$ cat config.mk
export PLATFORM = asap7
export DESIGN_NAME = ob_cmd_arb_flat
export DESIGN_NICKNAME = d
export VERILOG_FILES = /design/src/rtl/ob_pkg.sv /design/src/rtl/ob_cmd_arb_if.sv /design/src/rtl/ob_rr_arb.sv /design/src/rtl/ob_cmd_arb.sv /design/src/flat_wrapper.sv
export SDC_FILE = /design/constraint.sdc
export NUM_CORES = 1
export LEC_CHECK = 0
export ABC_AREA = 1
export BUFFER_PORTS_ARGS = -buffer_cell BUFx4_ASAP7_75t_R
export CAP_MARGIN = 20
export CORE_MARGIN = 1.2
export CORE_UTILIZATION = 41
export CORNER = TC
export DETAILED_ROUTE_END_ITERATION = 7
export GPL_ROUTABILITY_DRIVEN = 0
export PLACE_DENSITY = 0.79
export SYNTH_ARGS = -nofsm -noshare
export SYNTH_HDL_FRONTEND = slang
export SYNTH_HIERARCHICAL = 1
export SYNTH_MINIMUM_KEEP_SIZE = 0
export SYNTH_SLANG_ARGS = --single-unit
$ cat constraint.sdc
# times in ps, capacitances in fF
create_clock -name clk -period 455 [get_ports clk]
set_input_delay 45.5 -clock clk [delete_from_list [all_inputs] [get_ports clk]]
set_output_delay 45.5 -clock clk [all_outputs]
set_load 2 [all_outputs]
$ cat src/rtl/ob_pkg.sv
// Order-book types shared by the book and the command arbiter.
// Holds the command/response structs, uid width and helpers to read and
// overwrite the port-index field carried in the uid MSBs.
package ob_pkg;

  localparam int ARB_N_PORTS_MAX = 8;
  localparam int UID_W           = 16;

  typedef logic [UID_W-1:0] uid_t;

  typedef enum logic [1:0] {OP_NEW, OP_REPLACE, OP_CANCEL, OP_NOP} op_t;
  typedef enum logic [1:0] {RSP_ACK, RSP_TRADE, RSP_REJ, RSP_DONE} rsp_kind_t;

  typedef struct packed {
    op_t         op;
    uid_t        uid;
    uid_t        uid1;   // second order id for replace/cancel
    logic [15:0] price;
    logic [15:0] qty;
  } cmd_t;

  typedef struct packed {
    rsp_kind_t   kind;
    uid_t        uid;    // trades carry the aggressor uid here
    uid_t        uid1;
    logic [15:0] qty;
  } rsp_t;

  // Port field = top pw bits of the uid.
  function automatic logic [2:0] uid_port(uid_t uid, int unsigned pw);
    return 3'(uid >> (UID_W - pw));
  endfunction

  // Replace the top pw bits of uid with port.
  function automatic uid_t uid_stamp(uid_t uid, logic [2:0] port, int unsigned pw);
    uid_t m;
    m = '1;
    m = m >> pw;
    return (uid & m) | (uid_t'(port) << (UID_W - pw));
  endfunction

endpackage

$ cat src/rtl/ob_cmd_arb_if.sv
// Host-side bundle of the command arbiter: per-port command handshake and
// per-port response handshake with one shared response payload.
//   master : requester side (drives req_vld/req_cmd/prt_rsp_accept)
//   slave  : arbiter side (drives req_accept/prt_rsp_vld/prt_rsp)
interface ob_cmd_arb_if
  import ob_pkg::*;
#(
  parameter int N_PORTS = 4
);
  logic [N_PORTS-1:0] req_vld;
  cmd_t [N_PORTS-1:0] req_cmd;
  logic [N_PORTS-1:0] req_accept;
  logic [N_PORTS-1:0] prt_rsp_vld;
  rsp_t               prt_rsp;
  logic [N_PORTS-1:0] prt_rsp_accept;

  modport master (output req_vld, req_cmd, prt_rsp_accept,
                  input  req_accept, prt_rsp_vld, prt_rsp);
  modport slave  (input  req_vld, req_cmd, prt_rsp_accept,
                  output req_accept, prt_rsp_vld, prt_rsp);
endinterface

$ cat src/rtl/ob_rr_arb.sv
// N-way round-robin arbiter.
//   clk, rst : clock, synchronous active-high reset
//   req      : request vector
//   en       : grant enable (no grant when low, pointer held)
//   gnt_vld  : a grant is issued this cycle
//   gnt_idx  : granted index, gnt one-hot of the same
// The first requester at or after the pointer wins; the pointer then moves
// to one past the winner.
module ob_rr_arb #(
  parameter  int N  = 4,
  localparam int IW = (N > 1) ? $clog2(N) : 1
) (
  input  logic          clk,
  input  logic          rst,
  input  logic [N-1:0]  req,
  input  logic          en,
  output logic          gnt_vld,
  output logic [IW-1:0] gnt_idx,
  output logic [N-1:0]  gnt
);
  logic [IW-1:0] ptr_q, ptr_d;

  always_comb begin
    int j;
    j       = 0;
    gnt_vld = 1'b0;
    gnt_idx = '0;
    gnt     = '0;
    ptr_d   = ptr_q;
    for (int i = 0; i < N; i++) begin
      j = int'(ptr_q) + i;
      if (j >= N) j = j - N;
      if (en && !gnt_vld && req[j]) begin
        gnt_vld = 1'b1;
        gnt_idx = IW'(j);
      end
    end
    if (gnt_vld) begin
      gnt[gnt_idx] = 1'b1;
      ptr_d = (int'(gnt_idx) == N - 1) ? '0 : gnt_idx + 1'b1;
    end
  end

  always_ff @(posedge clk) begin
    if (rst) ptr_q <= '0;
    else     ptr_q <= ptr_d;
  end
endmodule

$ cat src/rtl/ob_cmd_arb.sv
// Shares one order-book command/response interface between N_PORTS hosts.
// Commands: round-robin grant, port index stamped into uid (and uid1 for
// replace/cancel) MSBs, registered toward the ob (1 cycle latency).
// Responses: one holding register, routed to the port named by the uid MSBs.
//   clk, rst      : clock, synchronous active-high reset
//   hst           : host-side bundle (ob_cmd_arb_if.slave)
//   cmd_vld_r/cmd_r, cmd_full_r : registered command to ob, ob queue full
//   rsp_vld/rsp/rsp_accept      : response from ob
// Macro OB_ARB_STATS_EN adds saturating counters on stat_cmds/stat_rsps/stat_bad.
module ob_cmd_arb
  import ob_pkg::*;
#(
  parameter int N_PORTS = 4
) (
  input  logic                      clk,
  input  logic                      rst,
  ob_cmd_arb_if.slave               hst,
  output logic                      cmd_vld_r,
  output cmd_t                      cmd_r,
  input  logic                      cmd_full_r,
  input  logic                      rsp_vld,
  input  rsp_t                      rsp,
  output logic                      rsp_accept
`ifdef OB_ARB_STATS_EN
  ,
  output logic [N_PORTS-1:0][31:0]  stat_cmds,
  output logic [N_PORTS-1:0][31:0]  stat_rsps,
  output logic [15:0]               stat_bad
`endif
);
  localparam int PORT_W = $clog2(N_PORTS);

  // ---- command side ----
  logic              gnt_vld;
  logic [PORT_W-1:0] gnt_idx;
  logic [N_PORTS-1:0] gnt;
  cmd_t              cmd_d;

  ob_rr_arb #(.N(N_PORTS)) u_arb (
    .clk     (clk),
    .rst     (rst),
    .req     (hst.req_vld),
    .en      (!cmd_full_r && !rst),
    .gnt_vld (gnt_vld),
    .gnt_idx (gnt_idx),
    .gnt     (gnt)
  );

  assign hst.req_accept = gnt;

  always_comb begin
    cmd_d     = hst.req_cmd[gnt_idx];
    cmd_d.uid = uid_stamp(cmd_d.uid, 3'(gnt_idx), PORT_W);
    if (cmd_d.op == OP_REPLACE || cmd_d.op == OP_CANCEL)
      cmd_d.uid1 = uid_stamp(cmd_d.uid1, 3'(gnt_idx), PORT_W);
  end

  // cmd_vld_r is a one-cycle pulse per grant; the ob's full threshold
  // leaves room for the one already registered here.
  always_ff @(posedge clk) begin
    if (rst) begin
      cmd_vld_r <= 1'b0;
      cmd_r     <= '0;
    end else begin
      cmd_vld_r <= gnt_vld;
      if (gnt_vld) cmd_r <= cmd_d;
    end
  end

  // ---- response side ----
  logic              hold_full_q;
  rsp_t              hold_q;
  logic [PORT_W-1:0] owner_q;
  logic              owner_acc, capture, own_ok;
  logic [2:0]        rsp_own;

  assign owner_acc  = hold_full_q && hst.prt_rsp_accept[owner_q];
  assign rsp_accept = !rst && (!hold_full_q || owner_acc);
  assign capture    = rsp_vld && rsp_accept;
  assign rsp_own    = uid_port(rsp.uid, PORT_W);
  assign own_ok     = int'(rsp_own) < N_PORTS;

  // Drain and refill may coincide, giving one response per cycle.
  // A corrupt owner is accepted from the ob but never loaded.
  always_ff @(posedge clk) begin
    if (rst) begin
      hold_full_q <= 1'b0;
      hold_q      <= '0;
      owner_q     <= '0;
    end else begin
      if (owner_acc) hold_full_q <= 1'b0;
      if (capture && own_ok) begin
        hold_full_q <= 1'b1;
        hold_q      <= rsp;
        owner_q     <= PORT_W'(rsp_own);
      end
    end
  end

  always_comb begin
    hst.prt_rsp_vld = '0;
    if (hold_full_q) hst.prt_rsp_vld[owner_q] = 1'b1;
  end
  assign hst.prt_rsp = hold_q;

`ifdef OB_ARB_STATS_EN
  logic [N_PORTS-1:0][31:0] cmds_q, rsps_q;
  logic [15:0]              bad_q;

  always_ff @(posedge clk) begin
    if (rst) begin
      cmds_q <= '0;
      rsps_q <= '0;
      bad_q  <= '0;
    end else begin
      for (int p = 0; p < N_PORTS; p++) begin
        if (gnt_vld && int'(gnt_idx) == p && cmds_q[p] != '1)
          cmds_q[p] <= cmds_q[p] + 32'd1;
        if (owner_acc && int'(owner_q) == p && rsps_q[p] != '1)
          rsps_q[p] <= rsps_q[p] + 32'd1;
      end
      if (capture && !own_ok && bad_q != '1) bad_q <= bad_q + 16'd1;
    end
  end

  assign stat_cmds = cmds_q;
  assign stat_rsps = rsps_q;
  assign stat_bad  = bad_q;
`endif
endmodule

$ cat src/flat_wrapper.sv
// flat-port wrapper written by rule: the top's interface ports become plain ports
module ob_cmd_arb_flat import ob_pkg::*;
#(
  parameter int N_PORTS = 4
)
  (clk, rst, cmd_vld_r, cmd_r, cmd_full_r, rsp_vld, rsp, rsp_accept, hst_req_vld, hst_req_cmd, hst_prt_rsp_accept, hst_req_accept, hst_prt_rsp_vld, hst_prt_rsp);
  ob_cmd_arb_if #(.N_PORTS(N_PORTS)) hst_i ();
  input  logic clk;
  input  logic rst;
  output logic cmd_vld_r;
  output cmd_t cmd_r;
  input  logic cmd_full_r;
  input  logic rsp_vld;
  input  rsp_t rsp;
  output logic rsp_accept;
  input wire logic [$bits(hst_i.req_vld)-1:0] hst_req_vld;
  input wire logic [$bits(hst_i.req_cmd)-1:0] hst_req_cmd;
  input wire logic [$bits(hst_i.prt_rsp_accept)-1:0] hst_prt_rsp_accept;
  output wire logic [$bits(hst_i.req_accept)-1:0] hst_req_accept;
  output wire logic [$bits(hst_i.prt_rsp_vld)-1:0] hst_prt_rsp_vld;
  output wire logic [$bits(hst_i.prt_rsp)-1:0] hst_prt_rsp;
  assign hst_i.req_vld = hst_req_vld;
  assign hst_i.req_cmd = hst_req_cmd;
  assign hst_i.prt_rsp_accept = hst_prt_rsp_accept;
  assign hst_req_accept = hst_i.req_accept;
  assign hst_prt_rsp_vld = hst_i.prt_rsp_vld;
  assign hst_prt_rsp = hst_i.prt_rsp;
  ob_cmd_arb #(.N_PORTS(N_PORTS)) u_core (.clk(clk), .rst(rst), .hst(hst_i), .cmd_vld_r(cmd_vld_r), .cmd_r(cmd_r), .cmd_full_r(cmd_full_r), .rsp_vld(rsp_vld), .rsp(rsp), .rsp_accept(rsp_accept));
endmodule
* Word-level counts from Yosys, hierarchy flattened
Index checks and enable logic that the tools add are counted. Widths: inputs -> output; s select.
Word-level totals: input bits 326, register bits after elaboration 122
Cells by class: eq/ne operators 3, add/sub/neg operators 8, reduce and logical (&&, ||, !) cells 23, bitwise operators 2, muxes and demuxes 38, magnitude comparators 13
Operators with widths (count):
- $bmux 66 s2 | 1
- $lt 32x4->1 const B | 4
- $mux 32 | 4
- $mux 66 | 1
- $or 14x16->16 | 2
- $mux 1 | 17
- $mux 16 | 1
- $logic_and 1x1->1 | 14
- $sub 3x3->4 const B | 3
- $bmux 1 s2 | 5
- $mux 2 | 5
- $ge 3x3->1 const B | 3
- $lt 2x3->1 const B | 3
- $mux 4 | 2
- $add 2x2->3 const B | 2
- $logic_not 1->1 | 6
- $demux 1 s2 | 2
- $eq 2x1->1 const B | 2
- $ge 2x1->1 const B | 2
- $sub 2x3->4 const B | 1
- $add 2x1->3 const B | 1
- $ge 2x3->1 const B | 1
- $add 2x1->2 const B | 1
- $eq 2x2->1 const B | 1
- other kinds (2) | 3

* Logic depth before layout (Yosys ltp)
Gate-level depths: netlist of the first run.
word-level depth 24, depth in mapped cells 19

* By module
The synthesis of the first run kept the hierarchy.
Modules (own cells, without submodules):
- ob_cmd_arb | seq. area each 34.409 sq um, instances 1, cells each 1023, area each 114.832 sq um
- ob_rr_arb | seq. area each 0.583 sq um, instances 1, cells each 79, area each 8.646 sq um

* Worst setup path after synthesis of the first run
No wires, ideal clock.
kind register -> register, start point register u_core.u_arb.ptr_q[0], end point register u_core/cmd_r[23] (netlist name), setup slack 15.0 ps, data arrival time 418.9 ps, cell stages (with the launch flop) 17, data required time 433.9 ps, clock period less this slack 440.0 ps, cell sequence DFFHQNx1 BUFx12f NAND2x2 INVx2 OAI21x1 AOI21x1 NOR3x2 NAND3x1 NAND2x2 BUFx2 INVx1 BUFx2 BUFx2 OA21x2 OA21x2 NOR2x1 AOI21x1
On the way: longest elaborated chain between the ends 21, elaborated cells between the ends (all ways) 47
Ends and longest elaborated chain:
- start, declared | line ob_rr_arb.sv:21 | logic [IW-1:0] ptr_q, ptr_d;
- start signal, assigned | line ob_rr_arb.sv:46 | else ptr_q <= ptr_d;
- $sub 2x3->4 / $ge 2x3->1 (equally long branches) | line ob_rr_arb.sv:32 | if (j >= N) j = j - N;
- $mux 32 | line ob_rr_arb.sv:32
- $bmux 1 s2 | line ob_rr_arb.sv:33 | if (en && !gnt_vld && req[j]) begin
- $mux 1 (not written as such) (2 in a row) | line ob_rr_arb.sv:33
- $logic_and 1x1->1 | line ob_rr_arb.sv:33
- $mux 1 | line ob_rr_arb.sv:33
- $logic_not 1->1 | line ob_rr_arb.sv:33
- $logic_and 1x1->1 (2 in a row) | line ob_rr_arb.sv:33
- $mux 1 | line ob_rr_arb.sv:33
- $logic_not 1->1 | line ob_rr_arb.sv:33
- $logic_and 1x1->1 (2 in a row) | line ob_rr_arb.sv:33
- $mux 1 | line ob_rr_arb.sv:33
- $logic_not 1->1 | line ob_rr_arb.sv:33
- $logic_and 1x1->1 (2 in a row) | line ob_rr_arb.sv:33
- $mux 2 | line ob_rr_arb.sv:33
- $bmux 66 s2 | line ob_cmd_arb.sv:52 | cmd_d = hst.req_cmd[gnt_idx];
- $mux 66 (not written as such) | line ob_cmd_arb.sv:52
Several ways; a longest one is shown, not always the timed one. The select of a mux whose other input is x is not followed. A chain may end at the register's enable or synchronous reset.

* Worst setup path after layout of the first run
start point register u_core.u_arb.ptr_q[0], end point register u_core/cmd_r[12] (netlist name)
On the way: longest elaborated chain between the ends 21, elaborated cells between the ends (all ways) 47
Ends and longest elaborated chain (line):
- $sub 2x3->4 / $ge 2x3->1 (equally long branches) | ob_rr_arb.sv:32
- $mux 32 | ob_rr_arb.sv:32
- $bmux 1 s2 | ob_rr_arb.sv:33
- $mux 1 (not written as such) (2 in a row) | ob_rr_arb.sv:33
- $logic_and 1x1->1 | ob_rr_arb.sv:33
- $mux 1 | ob_rr_arb.sv:33
- $logic_not 1->1 | ob_rr_arb.sv:33
- $logic_and 1x1->1 (2 in a row) | ob_rr_arb.sv:33
- $mux 1 | ob_rr_arb.sv:33
- $logic_not 1->1 | ob_rr_arb.sv:33
- $logic_and 1x1->1 (2 in a row) | ob_rr_arb.sv:33
- $mux 1 | ob_rr_arb.sv:33
- $logic_not 1->1 | ob_rr_arb.sv:33
- $logic_and 1x1->1 (2 in a row) | ob_rr_arb.sv:33
- $mux 2 | ob_rr_arb.sv:33
- $bmux 66 s2 | ob_cmd_arb.sv:52
- $mux 66 (not written as such) | ob_cmd_arb.sv:52
Several ways; a longest one is shown, not always the timed one. The select of a mux whose other input is x is not followed.

==> metrics, run 1 <==
GRT Total Usage=11.7%; leak pwr=about 180 nW; vias per inst=between 6 and 7; switching portion of total power=between 40% and 50%; syn_area_per_cell=0.112 sq um; Placed Area=~170 sq um; CTS sink count=120; compound-gate portion of the synthesized area=between 40% and 50%; M4 WL=around 620 microns; Routed WL=about 3900 microns; first-pass GRT wire length=around 5800 microns; DRT iter0 DRCs=198; aggregate global routing overflow=0; Wirelength per Cell=about 2.3 microns; CP Data Required Time=around 520 ps; Hold Crit Class=input port to register; Finished Layout Cells=between 1500 and 2000; worst-margin pin slew=roughly 280 ps; WL M2=approximately 1300 microns; Seq cells post-synth=120; site row count=63; Cells after Synth=around 1100; IO Count=452; TritonRoute pass-1 iters=4; Cell Area, Synth=123 sq um; Port Buffers=between 400 and 500; final hold vios=0; CTS tree=built; outcome=finished clean; antenna cells=0; Fmax=~2200 MHz; final non-filler cell area=181 sq um; Area Growth Syn to Fin=46.7%; post-synthesis net count=1428; Seq pwr share=roughly a fifth; post-synthesis xor/xnor area fraction=0.272%; M3 Wirelength=approximately 1600 microns; Worst EP arrival=between 500 and 600 ps; Rel. slew slack=12.5%; Final period util=about 98%; register area share after synthesis=approximately 28%; HPWL after detailed placement=between 2000 and 3000 microns; Sw Pwr=1.20 mW; Die Area=approximately 390 sq um; fin crit period=446 ps; Worst Setup End Kind=register; post-route antenna net violation count=0; vias in the first global route=10900; NumNets Final=between 1500 and 2000; hold slack=between 5 and 6 ps; worst skew pair latency=between 80 and 90 ps; Die H=slightly below 20 microns; fraction of layout cells with a size suffix above 1=a little over half; main combinational cell family by area after synthesis=compound AO/OA/AOI/OAI gates; clk root buf=BUFx4; Yosys cell types=30; critical path class=register to register; pin count of the biggest net entering global routing=between 100 and 150; CP Launch Type=register; CTS clock-pin slew for the worst setup and hold paths=~15 ps; Slew Limit Fails=0; Max VDD drop=0.00778 V; Adder-Cell Fraction of Synth Area=0%; Cells after DPL=~1600; peak fanout along the critical path=49; routed vias=~11000; Setup violations, final=0; Clock Skew=5.00 ps; H-tree depth=4; Initial Util=42.0%; RSZ-0062 raised after global routing=true; Die W=19.8 microns; Max Cap Viol=0; logic gate share of total power=between 60% and 70%; Cell Int Power=around 1.8 mW; clk buf depth=2; CTS buffer count=17; Remaining DRCs=0; simple logic cell fraction of the synthesized area=13.6%; Synth warnings=34; PD cells=roughly 16000 nW/um^2; Clock power frac=14.5%; core area=around 290 sq um
Yosys cell counts:
library cell  number  area [sq um]
OAI21x1          117          13.6
INVx5              1         0.102
OA22x2             1         0.146
BUFx2             81          5.90
INVx1            179          7.83
XOR2x2             1         0.160
AND3x2             1         0.102
BUFx6f             2         0.292
AND3x1             8         0.700
DFFHQNx1         120          35.0
NOR3x2             1         0.292
INVx4              2         0.175
AO21x1            66          5.77
AND2x2             5         0.437
INVx2              6         0.350
BUFx12f            6          1.57
XNOR2x1            1         0.175
OR2x2              1        0.0875
AOI21x1           83          9.68
AND2x4             2         0.292
NOR2x2             3         0.437
OAI22x1            1         0.146
INVx3              2         0.146
NAND2x1           27          2.36
NAND3x1            1         0.160
AO22x1             1         0.131
NAND2x2            4         0.583
OA21x2           250          25.5
NOR2x1           128          11.2
OR3x1              1        0.0875
power by group through the flow:
stage          sequential (mW)  clock (mW)  combinational [mW]
2_1_floorplan            0.561           0                1.51
3_3_place_gp             0.567           0                1.87
3_5_place_dp             0.568           0                1.88
4_1_cts                  0.558       0.436                1.94
5_1_grt                  0.565       0.446                2.08
6_report                 0.559       0.432                1.99
layer usage:
| metal | up-vias | global-route usage (%) |
|---|---|---|
| M2 | 5723 | 24.2 |
| M6 | 2 | 0 |
| M7 | - | 0 |
| M3 | 824 | 20.1 |
| M1 | 4513 | - |
| M4 | 244 | 7.88 |
| M5 | 2 | 6.14 |
flip-flops by register name, summed over array words and instances (netlist names):
signal and count:
u_core/cmd_r 66, u_core/hst.prt_rsp 50, u_core/u_arb/ptr_q 2, u_core/cmd_vld_r 1
u_core/hold_full_q 1
layout by cell type (no fill, tap or decap), types with 30 or more instances in the layout:
cell type,n
NOR2x1,126
BUFx2,51
INVx1,175
DFFHQNx1,119
OAI21x1,117
AOI21x1,83
BUFx3,30
OA21x2,250
AO21x1,66
BUFx4,443
worst max-delay path, stage by stage, from the launching register on:
cell      delay (ps)
DFFHQNx1          59
BUFx6f            27
XOR2x2            39
OAI21x1           14
AOI21x1           29
NOR3x2            33
NAND3x2           26
NAND2x2           17
BUFx3             23
INVx2             11
BUFx12f           21
OA21x2            38
OA21x2            24
NOR2x1            12
AOI21x1           12
repair_timing:
item	4_1_cts	5_1_grt
endpoints found under the setup margin	3	6
gates resized for setup	4	11
pin swaps	3	13
setup buffers	10	10
cloned	3	1
hold endpoints to repair	51	0
hold buffers	51	0
metrics by stage:
stage               TNS [ps]  utilization (%)  worst slack [ps]  total power [mW]
global placement           0             57.0              25.9              2.44
detailed placement         0             57.0              20.3              2.45
floorplan                  0                -              15.0              2.08
finish                     0             61.6              8.78              2.98
CTS                        0             61.1              2.01              2.94
global route           -8.36             61.6             -2.93              3.09
kinds of logic after synthesis:
group / after synthesis
xor+xnor: 2
compound gates: 519
flops: 120
buf+inv: 279
simple gates: 182
cell type report:
class | instances | area [sq um]
clock buffers | 25 | 5.85
clock inverters | 7 | 0.904
fillers | 1563 | 113
inverters | 190 | 8.68
multi-input cells | 703 | 72.4
flip-flops and latches | 120 | 35.0
well taps | 126 | 3.67
repair buffers | 542 | 54.7
final timing paths:
| path | slack, ps | end | start | depth (start not counted) |
|---|---|---|---|---|
| worst max register to register | 9 | u_core/cmd_r[12]$_SDFFE_PP0P_ | u_core/u_arb/ptr_q[0]$_SDFFE_PP0P_ | 14 |
| worst min-delay path | 5 | u_core/hst.prt_rsp[49]$_SDFFE_PP0P_ | rsp[49] | 4 |
| worst min register to register | 66 | u_core/cmd_r[5]$_SDFFE_PP0P_ | u_core/cmd_r[5]$_SDFFE_PP0P_ | 2 |
| worst max-delay path | 9 | u_core/cmd_r[12]$_SDFFE_PP0P_ | u_core/u_arb/ptr_q[0]$_SDFFE_PP0P_ | 14 |
Power figures use the tool's default switching activity.
==> run 2, diff against run 1 <==
--- a/config.mk
+++ b/config.mk
@@ -5,15 +5,17 @@
 export SDC_FILE = /design/constraint.sdc
 export NUM_CORES = 1
 export LEC_CHECK = 0
-export ABC_AREA = 1
+export ABC_AREA = 0
 export BUFFER_PORTS_ARGS = -buffer_cell BUFx4_ASAP7_75t_R
 export CAP_MARGIN = 20
+export CELL_PAD_IN_SITES_DETAIL_PLACEMENT = 0
+export CELL_PAD_IN_SITES_GLOBAL_PLACEMENT = 1
 export CORE_MARGIN = 1.2
-export CORE_UTILIZATION = 41
+export CORE_UTILIZATION = 31
 export CORNER = TC
 export DETAILED_ROUTE_END_ITERATION = 7
 export GPL_ROUTABILITY_DRIVEN = 0
-export PLACE_DENSITY = 0.79
+export PLACE_DENSITY = 0.84
 export SYNTH_ARGS = -nofsm -noshare
 export SYNTH_HDL_FRONTEND = slang
 export SYNTH_HIERARCHICAL = 1
==> metrics, run 2 <==
outcome=finished clean; Sequential Area=about 35 sq um; Power Total=around 2.3 mW; CTS buffer count=17; Fmax=roughly 2200 MHz; Sw Pwr=0.799 mW; first-pass GRT wire length=roughly 5600 microns; Rel. slew slack=between 15 and 20%; critical path class=register to register; Cells after Synth=between 1000 and 1500; IO Count=between 400 and 500; Clock power frac=between 10% and 20%; vias per inst=~6.6; Setup violations, final=0; post-route antenna net violation count=0; Synth warnings=34; core area=359 sq um; Max VDD drop=approximately 0.0036 V; clk buf depth=2; worst-margin pin slew=roughly 270 ps; ranking of synthesized cells by area=DFFHQNx1 31%, OA211x2 13%, AO21x1 9.9%; WL M2=around 1300 microns; Initial Util=31.4%; CP Data Required Time=approximately 530 ps; Biggest register=u_core/cmd_r; Clock Skew=between 4 and 5 ps; TritonRoute pass-1 iters=4; PD cells=roughly 14000 nW/um^2; Seq pwr share=between 20% and 30%; switching portion of total power=between 30% and 40%; Cell Int Power=around 1.5 mW; post-synthesis net count=1331; Slew Limit Fails=0; site row count=70; CP Launch Type=register; antenna cells=0; worst skew pair latency=83 ps; vias in the first global route=slightly above 10000; Seq cells post-synth=120; M3 Wirelength=1570 microns; Wirelength per Cell=2.36 microns; fin crit period=448 ps; leak pwr=approximately 170 nW; Die Area=around 460 sq um; pin count of the biggest net entering global routing=67; CTS clock-pin slew for the worst setup and hold paths=about 15 ps; Commonest cells post-synth=132 x INVx1, 130 x OA211x2, 127 x AO21x1; Routed WL=about 3800 microns; RSZ-0062 raised after global routing=true; Hold Crit Class=input port to register; M4 WL=between 600 and 700 microns; commonest cells after routing, fill and taps aside=442 x BUFx4, 130 x OA211x2, 127 x INVx1; H-tree depth=4; Remaining DRCs=0; logic gate share of total power=56.6%; fill count=about 1900; CTS sink count=120; Worst Setup End Kind=register; Max Cap Viol=0; Final period util=between 90% and 100%; NumNets Final=1779; DRT iter0 DRCs=a little under 200; Final TNS setup=0 ps; async set or reset register ratio after synthesis=0%; largest area contributor in the netlist=DFFHQNx1; Worst EP arrival=roughly 520 ps; most frequent cell after synthesis=INVx1; Area Growth Syn to Fin=49.5%; max reg flops=66; hold slack=just under 5 ps; fraction of layout cells with a size suffix above 1=60.9%; peak fanout along the critical path=55; clk root buf=BUFx4; Yosys cell types=35; post-synth top area share=between 30% and 40%; routed vias=10600; Cell Area, Synth=between 100 and 150 sq um; area of the multi-input gates=approximately 65 sq um; GRT Total Usage=under 10%; syn_area_per_cell=between 0.1 and 0.15 sq um; Die W=approximately 21 microns; top_reg_cell synth=DFFHQNx1; CTS tree=built; Die H=about 21 microns; HPWL after detailed placement=between 2000 and 3000 microns; Port Buffers=between 400 and 500; aggregate global routing overflow=0; register area share after synthesis=31.1%; final hold vios=0; most common cell after layout, fill and taps aside=BUFx4
-- run 2: critical path: stages (launching register included) --
cell,delay [ps]
DFFHQNx1,68
AND2x2,32
AO21x1,34
AO22x1,35
OA21x2,25
OA22x2,32
INVx5,21
INVx4,19
BUFx10,31
OA211x2,55
AO21x1,23
OA211x2,31
-- run 2: cells by family (layout without fill, tap and decap cells) --
logic type	count (synthesis)	after routing	synth area share, %
buf+inv	222	683	11.5
xor+xnor	3	3	0.427
simple gates	322	322	25.2
flops	120	120	31.1
compound gates	338	338	31.7
-- run 2: metrics by stage --
stage | std cells | worst slack, ps | instance area, sq um | util, %
6_report | 1606 | 6.96 | 168 | 46.9
5_1_grt | 1606 | -1.95 | 168 | 46.9
4_1_cts | 1599 | 1.78 | 168 | 46.7
3_5_place_dp | 1523 | 17.5 | 157 | 43.8
3_3_place_gp | 1523 | 22.3 | 157 | 43.8
2_1_floorplan | 1005 | 9.69 | 113 | -
-- run 2: path summary, 6_finish.rpt --
path | from | end | slack (ps) | cells after the start
max | u_core/u_arb/ptr_q[0]$_SDFFE_PP0P_ | u_core/cmd_r[32]$_SDFFE_PP0P_ | 7 | 11
min | rsp[27] | u_core/hst.prt_rsp[27]$_SDFFE_PP0P_ | 5 | 3
max reg2reg | u_core/u_arb/ptr_q[0]$_SDFFE_PP0P_ | u_core/cmd_r[32]$_SDFFE_PP0P_ | 7 | 11
min reg2reg | u_core/cmd_r[47]$_SDFFE_PP0P_ | u_core/cmd_r[47]$_SDFFE_PP0P_ | 64 | 1
-- run 2: layer usage --
layer	vias up	part of all wire (%)	GRT usage, %
M1	4260	-	-
M2	5341	35	19.3
M3	734	41	16.9
M4	219	17	7.86
M5	4	6.8	4.51
M6	0	0	0
M7	-	0	0
-- run 2: final cells by class --
cell class / count / area share, %
Clock buffer: 28 / 3.82
Sequential cell: 120 / 20.8
Tap cell: 140 / 2.42
Timing Repair Buffer: 516 / 30.6
Multi-Input combinational cell: 663 / 38.5
Clock inverter: 4 / 0.190
Inverter: 135 / 3.63
-- run 2: what timing repair did --
action                                 in CTS  in global routing
gates cloned                                1                  0
hold buffers                               38                  7
pin swaps                                   5                  5
setup buffers                               5                  0
endpoints found under the hold margin      38                  7
resized for setup                           8                  9
setup endpoints to repair                   2                 39
-- run 2: power groups by stage --
stage	clock (mW)	sequential, mW	combinational (mW)
2_1_floorplan	0	0.560	0.969
6_report	0.447	0.557	1.31
4_1_cts	0.453	0.557	1.31
5_1_grt	0.464	0.562	1.38
3_3_place_gp	0	0.567	1.28
3_5_place_dp	0	0.568	1.28
==> run 3, diff against run 2 <==
--- a/config.mk
+++ b/config.mk
@@ -10,12 +10,14 @@
 export CAP_MARGIN = 20
 export CELL_PAD_IN_SITES_DETAIL_PLACEMENT = 0
 export CELL_PAD_IN_SITES_GLOBAL_PLACEMENT = 1
+export CORE_ASPECT_RATIO = 0.6
 export CORE_MARGIN = 1.2
 export CORE_UTILIZATION = 31
 export CORNER = TC
 export DETAILED_ROUTE_END_ITERATION = 7
 export GPL_ROUTABILITY_DRIVEN = 0
 export PLACE_DENSITY = 0.84
+export REMOVE_ABC_BUFFERS = 1
 export SYNTH_ARGS = -nofsm -noshare
 export SYNTH_HDL_FRONTEND = slang
 export SYNTH_HIERARCHICAL = 1
==> metrics, run 3 (same netlist as run 2, synthesis figures left out) <==
Area Growth Syn to Fin=48.7%; WL M2=between 1000 and 1500 microns; Worst EP arrival=about 520 ps; M3 Wirelength=between 1500 and 2000 microns; site row count=between 50 and 60; RSZ-0062 raised after global routing=true; vias per inst=slightly below 7; max reg flops=66; area of the multi-input gates=~65 sq um; leak pwr=approximately 170 nW; Initial Util=between 30% and 40%; Placed Area=157 sq um; IO Count=452; worst skew pair latency=~80 ps; Cells after DPL=1496; vias in the first global route=roughly 10000; Max Cap Viol=0; aggregate global routing overflow=0; Biggest register=u_core/cmd_r; commonest cells after routing, fill and taps aside=442 x BUFx4, 130 x OA211x2, 127 x INVx1; post-route antenna net violation count=0; Max VDD drop=approximately 0.0040 V; worst-margin pin slew=287 ps; Final TNS setup=0 ps; Rel. slew slack=10.4%; Remaining DRCs=0; CTS Hold Buffers Added=0; final hold vios=0; Wirelength per Cell=about 2.5 microns; most common cell after layout, fill and taps aside=BUFx4; peak fanout along the critical path=13; final non-filler cell area=~170 sq um; pin count of the biggest net entering global routing=67; Slew Limit Fails=0; TritonRoute pass-1 iters=4; PD cells=between 10000 and 15000 nW/um^2; Worst Setup End Kind=register; M4 WL=around 500 microns; antenna cells=0; first-pass GRT wire length=5660 microns; fin crit period=approximately 450 ps; GRT Total Usage=9.77%; Port Buffers=roughly 440; Die H=between 15 and 20 microns; CP Launch Type=register; Final period util=between 90% and 100%; outcome=finished clean; H-tree depth=4; Setup violations, final=0; Die W=27.0 microns; clk root buf=BUFx8; NumNets Final=1748; Fmax=2240 MHz; Finished Layout Cells=approximately 1500; DRT iter0 DRCs=between 150 and 200; core area=~360 sq um; CTS buffer count=17; fraction of layout cells with a size suffix above 1=60.1%; critical path class=register to register; CTS sink count=120; HPWL after detailed placement=around 2900 microns; Die Area=approximately 460 sq um; CTS clock-pin slew for the worst setup and hold paths=approximately 13 ps; Sequential Area=around 35 sq um; CTS tree=built; CP Data Required Time=roughly 520 ps; Routed WL=3870 microns; Clock Skew=a little over 8 ps; routed vias=~11000; fill count=~1900; clk buf depth=2; Hold Crit Class=input port to register
[run 3: cell types whose count changed in the layout (fill, tap and decap cells not counted), sizes merged]
cell | previous run | this run
BUF | 544 | 513
[run 3: final timing paths]
check | startpoint | to | slack (ps) | cells past startpoint
setup / recovery | u_core/u_arb/ptr_q[0]$_SDFFE_PP0P_ | u_core/cmd_r[46]$_SDFFE_PP0P_ | 8 | 11
hold / removal | rsp[5] | u_core/hst.prt_rsp[5]$_SDFFE_PP0P_ | 8 | 3
setup reg to reg | u_core/u_arb/ptr_q[0]$_SDFFE_PP0P_ | u_core/cmd_r[46]$_SDFFE_PP0P_ | 8 | 11
hold reg to reg | u_core/cmd_r[47]$_SDFFE_PP0P_ | u_core/cmd_r[47]$_SDFFE_PP0P_ | 61 | 1
[run 3: final cells by class]
cell class	instances	area share, %
Tap cell	108	1.88
Sequential cell	120	20.9
Clock buffer	28	4.91
Multi-Input combinational cell	663	38.6
Timing Repair Buffer	485	29.8
Inverter	135	3.66
Clock inverter	4	0.200
[run 3: critical path, cell delays in order, from the launching register on]
cell	delay (ps)
DFFHQNx1	68
AND2x2	32
AO21x2	33
AOI22x1	28
AND4x1	37
OA21x2	34
BUFx3	24
INVx3	17
OA211x2	47
OA211x2	38
OR4x1	38
OA211x2	37
[run 3: where the power goes]
group,leakage (nW),internal (mW),switching (mW)
sequential,27.1,0.491,0.0671
clock,13.3,0.389,0.162
combinational,132,0.749,0.604
total,172,1.63,0.833
[run 3: timing repair]
action | in CTS | in global routing
resized for setup | 11 | 5
setup buffers | 7 | 5
endpoints found under the hold margin | 0 | 0
gates cloned | 2 | 1
setup endpoints to repair | 4 | 17
pin swaps | 7 | 5
[run 3: per-stage QoR]
stage | setup WS, ps | total power [mW] | hold slack, ps | util [%]
after global routing | -2.07 | 2.56 | 4.27 | 46.9
after detailed placement | 18.1 | 1.87 | 60.6 | 43.9
final | 8.05 | 2.46 | 7.93 | 46.9
after CTS | 0.733 | 2.46 | 5.08 | 46.7
after floorplan | -553 | 1.44 | 40.2 | -
after global placement | 22.4 | 1.87 | 60.5 | 43.9
[run 3: layer usage]
layer	vias up	GRT usage, %	share of wire, %
M5	2	6.52	11
M2	5279	20.1	37
M1	4198	-	-
M7	-	0	0
M3	756	15.9	39
M6	0	0.0533	0.052
M4	348	6.36	13
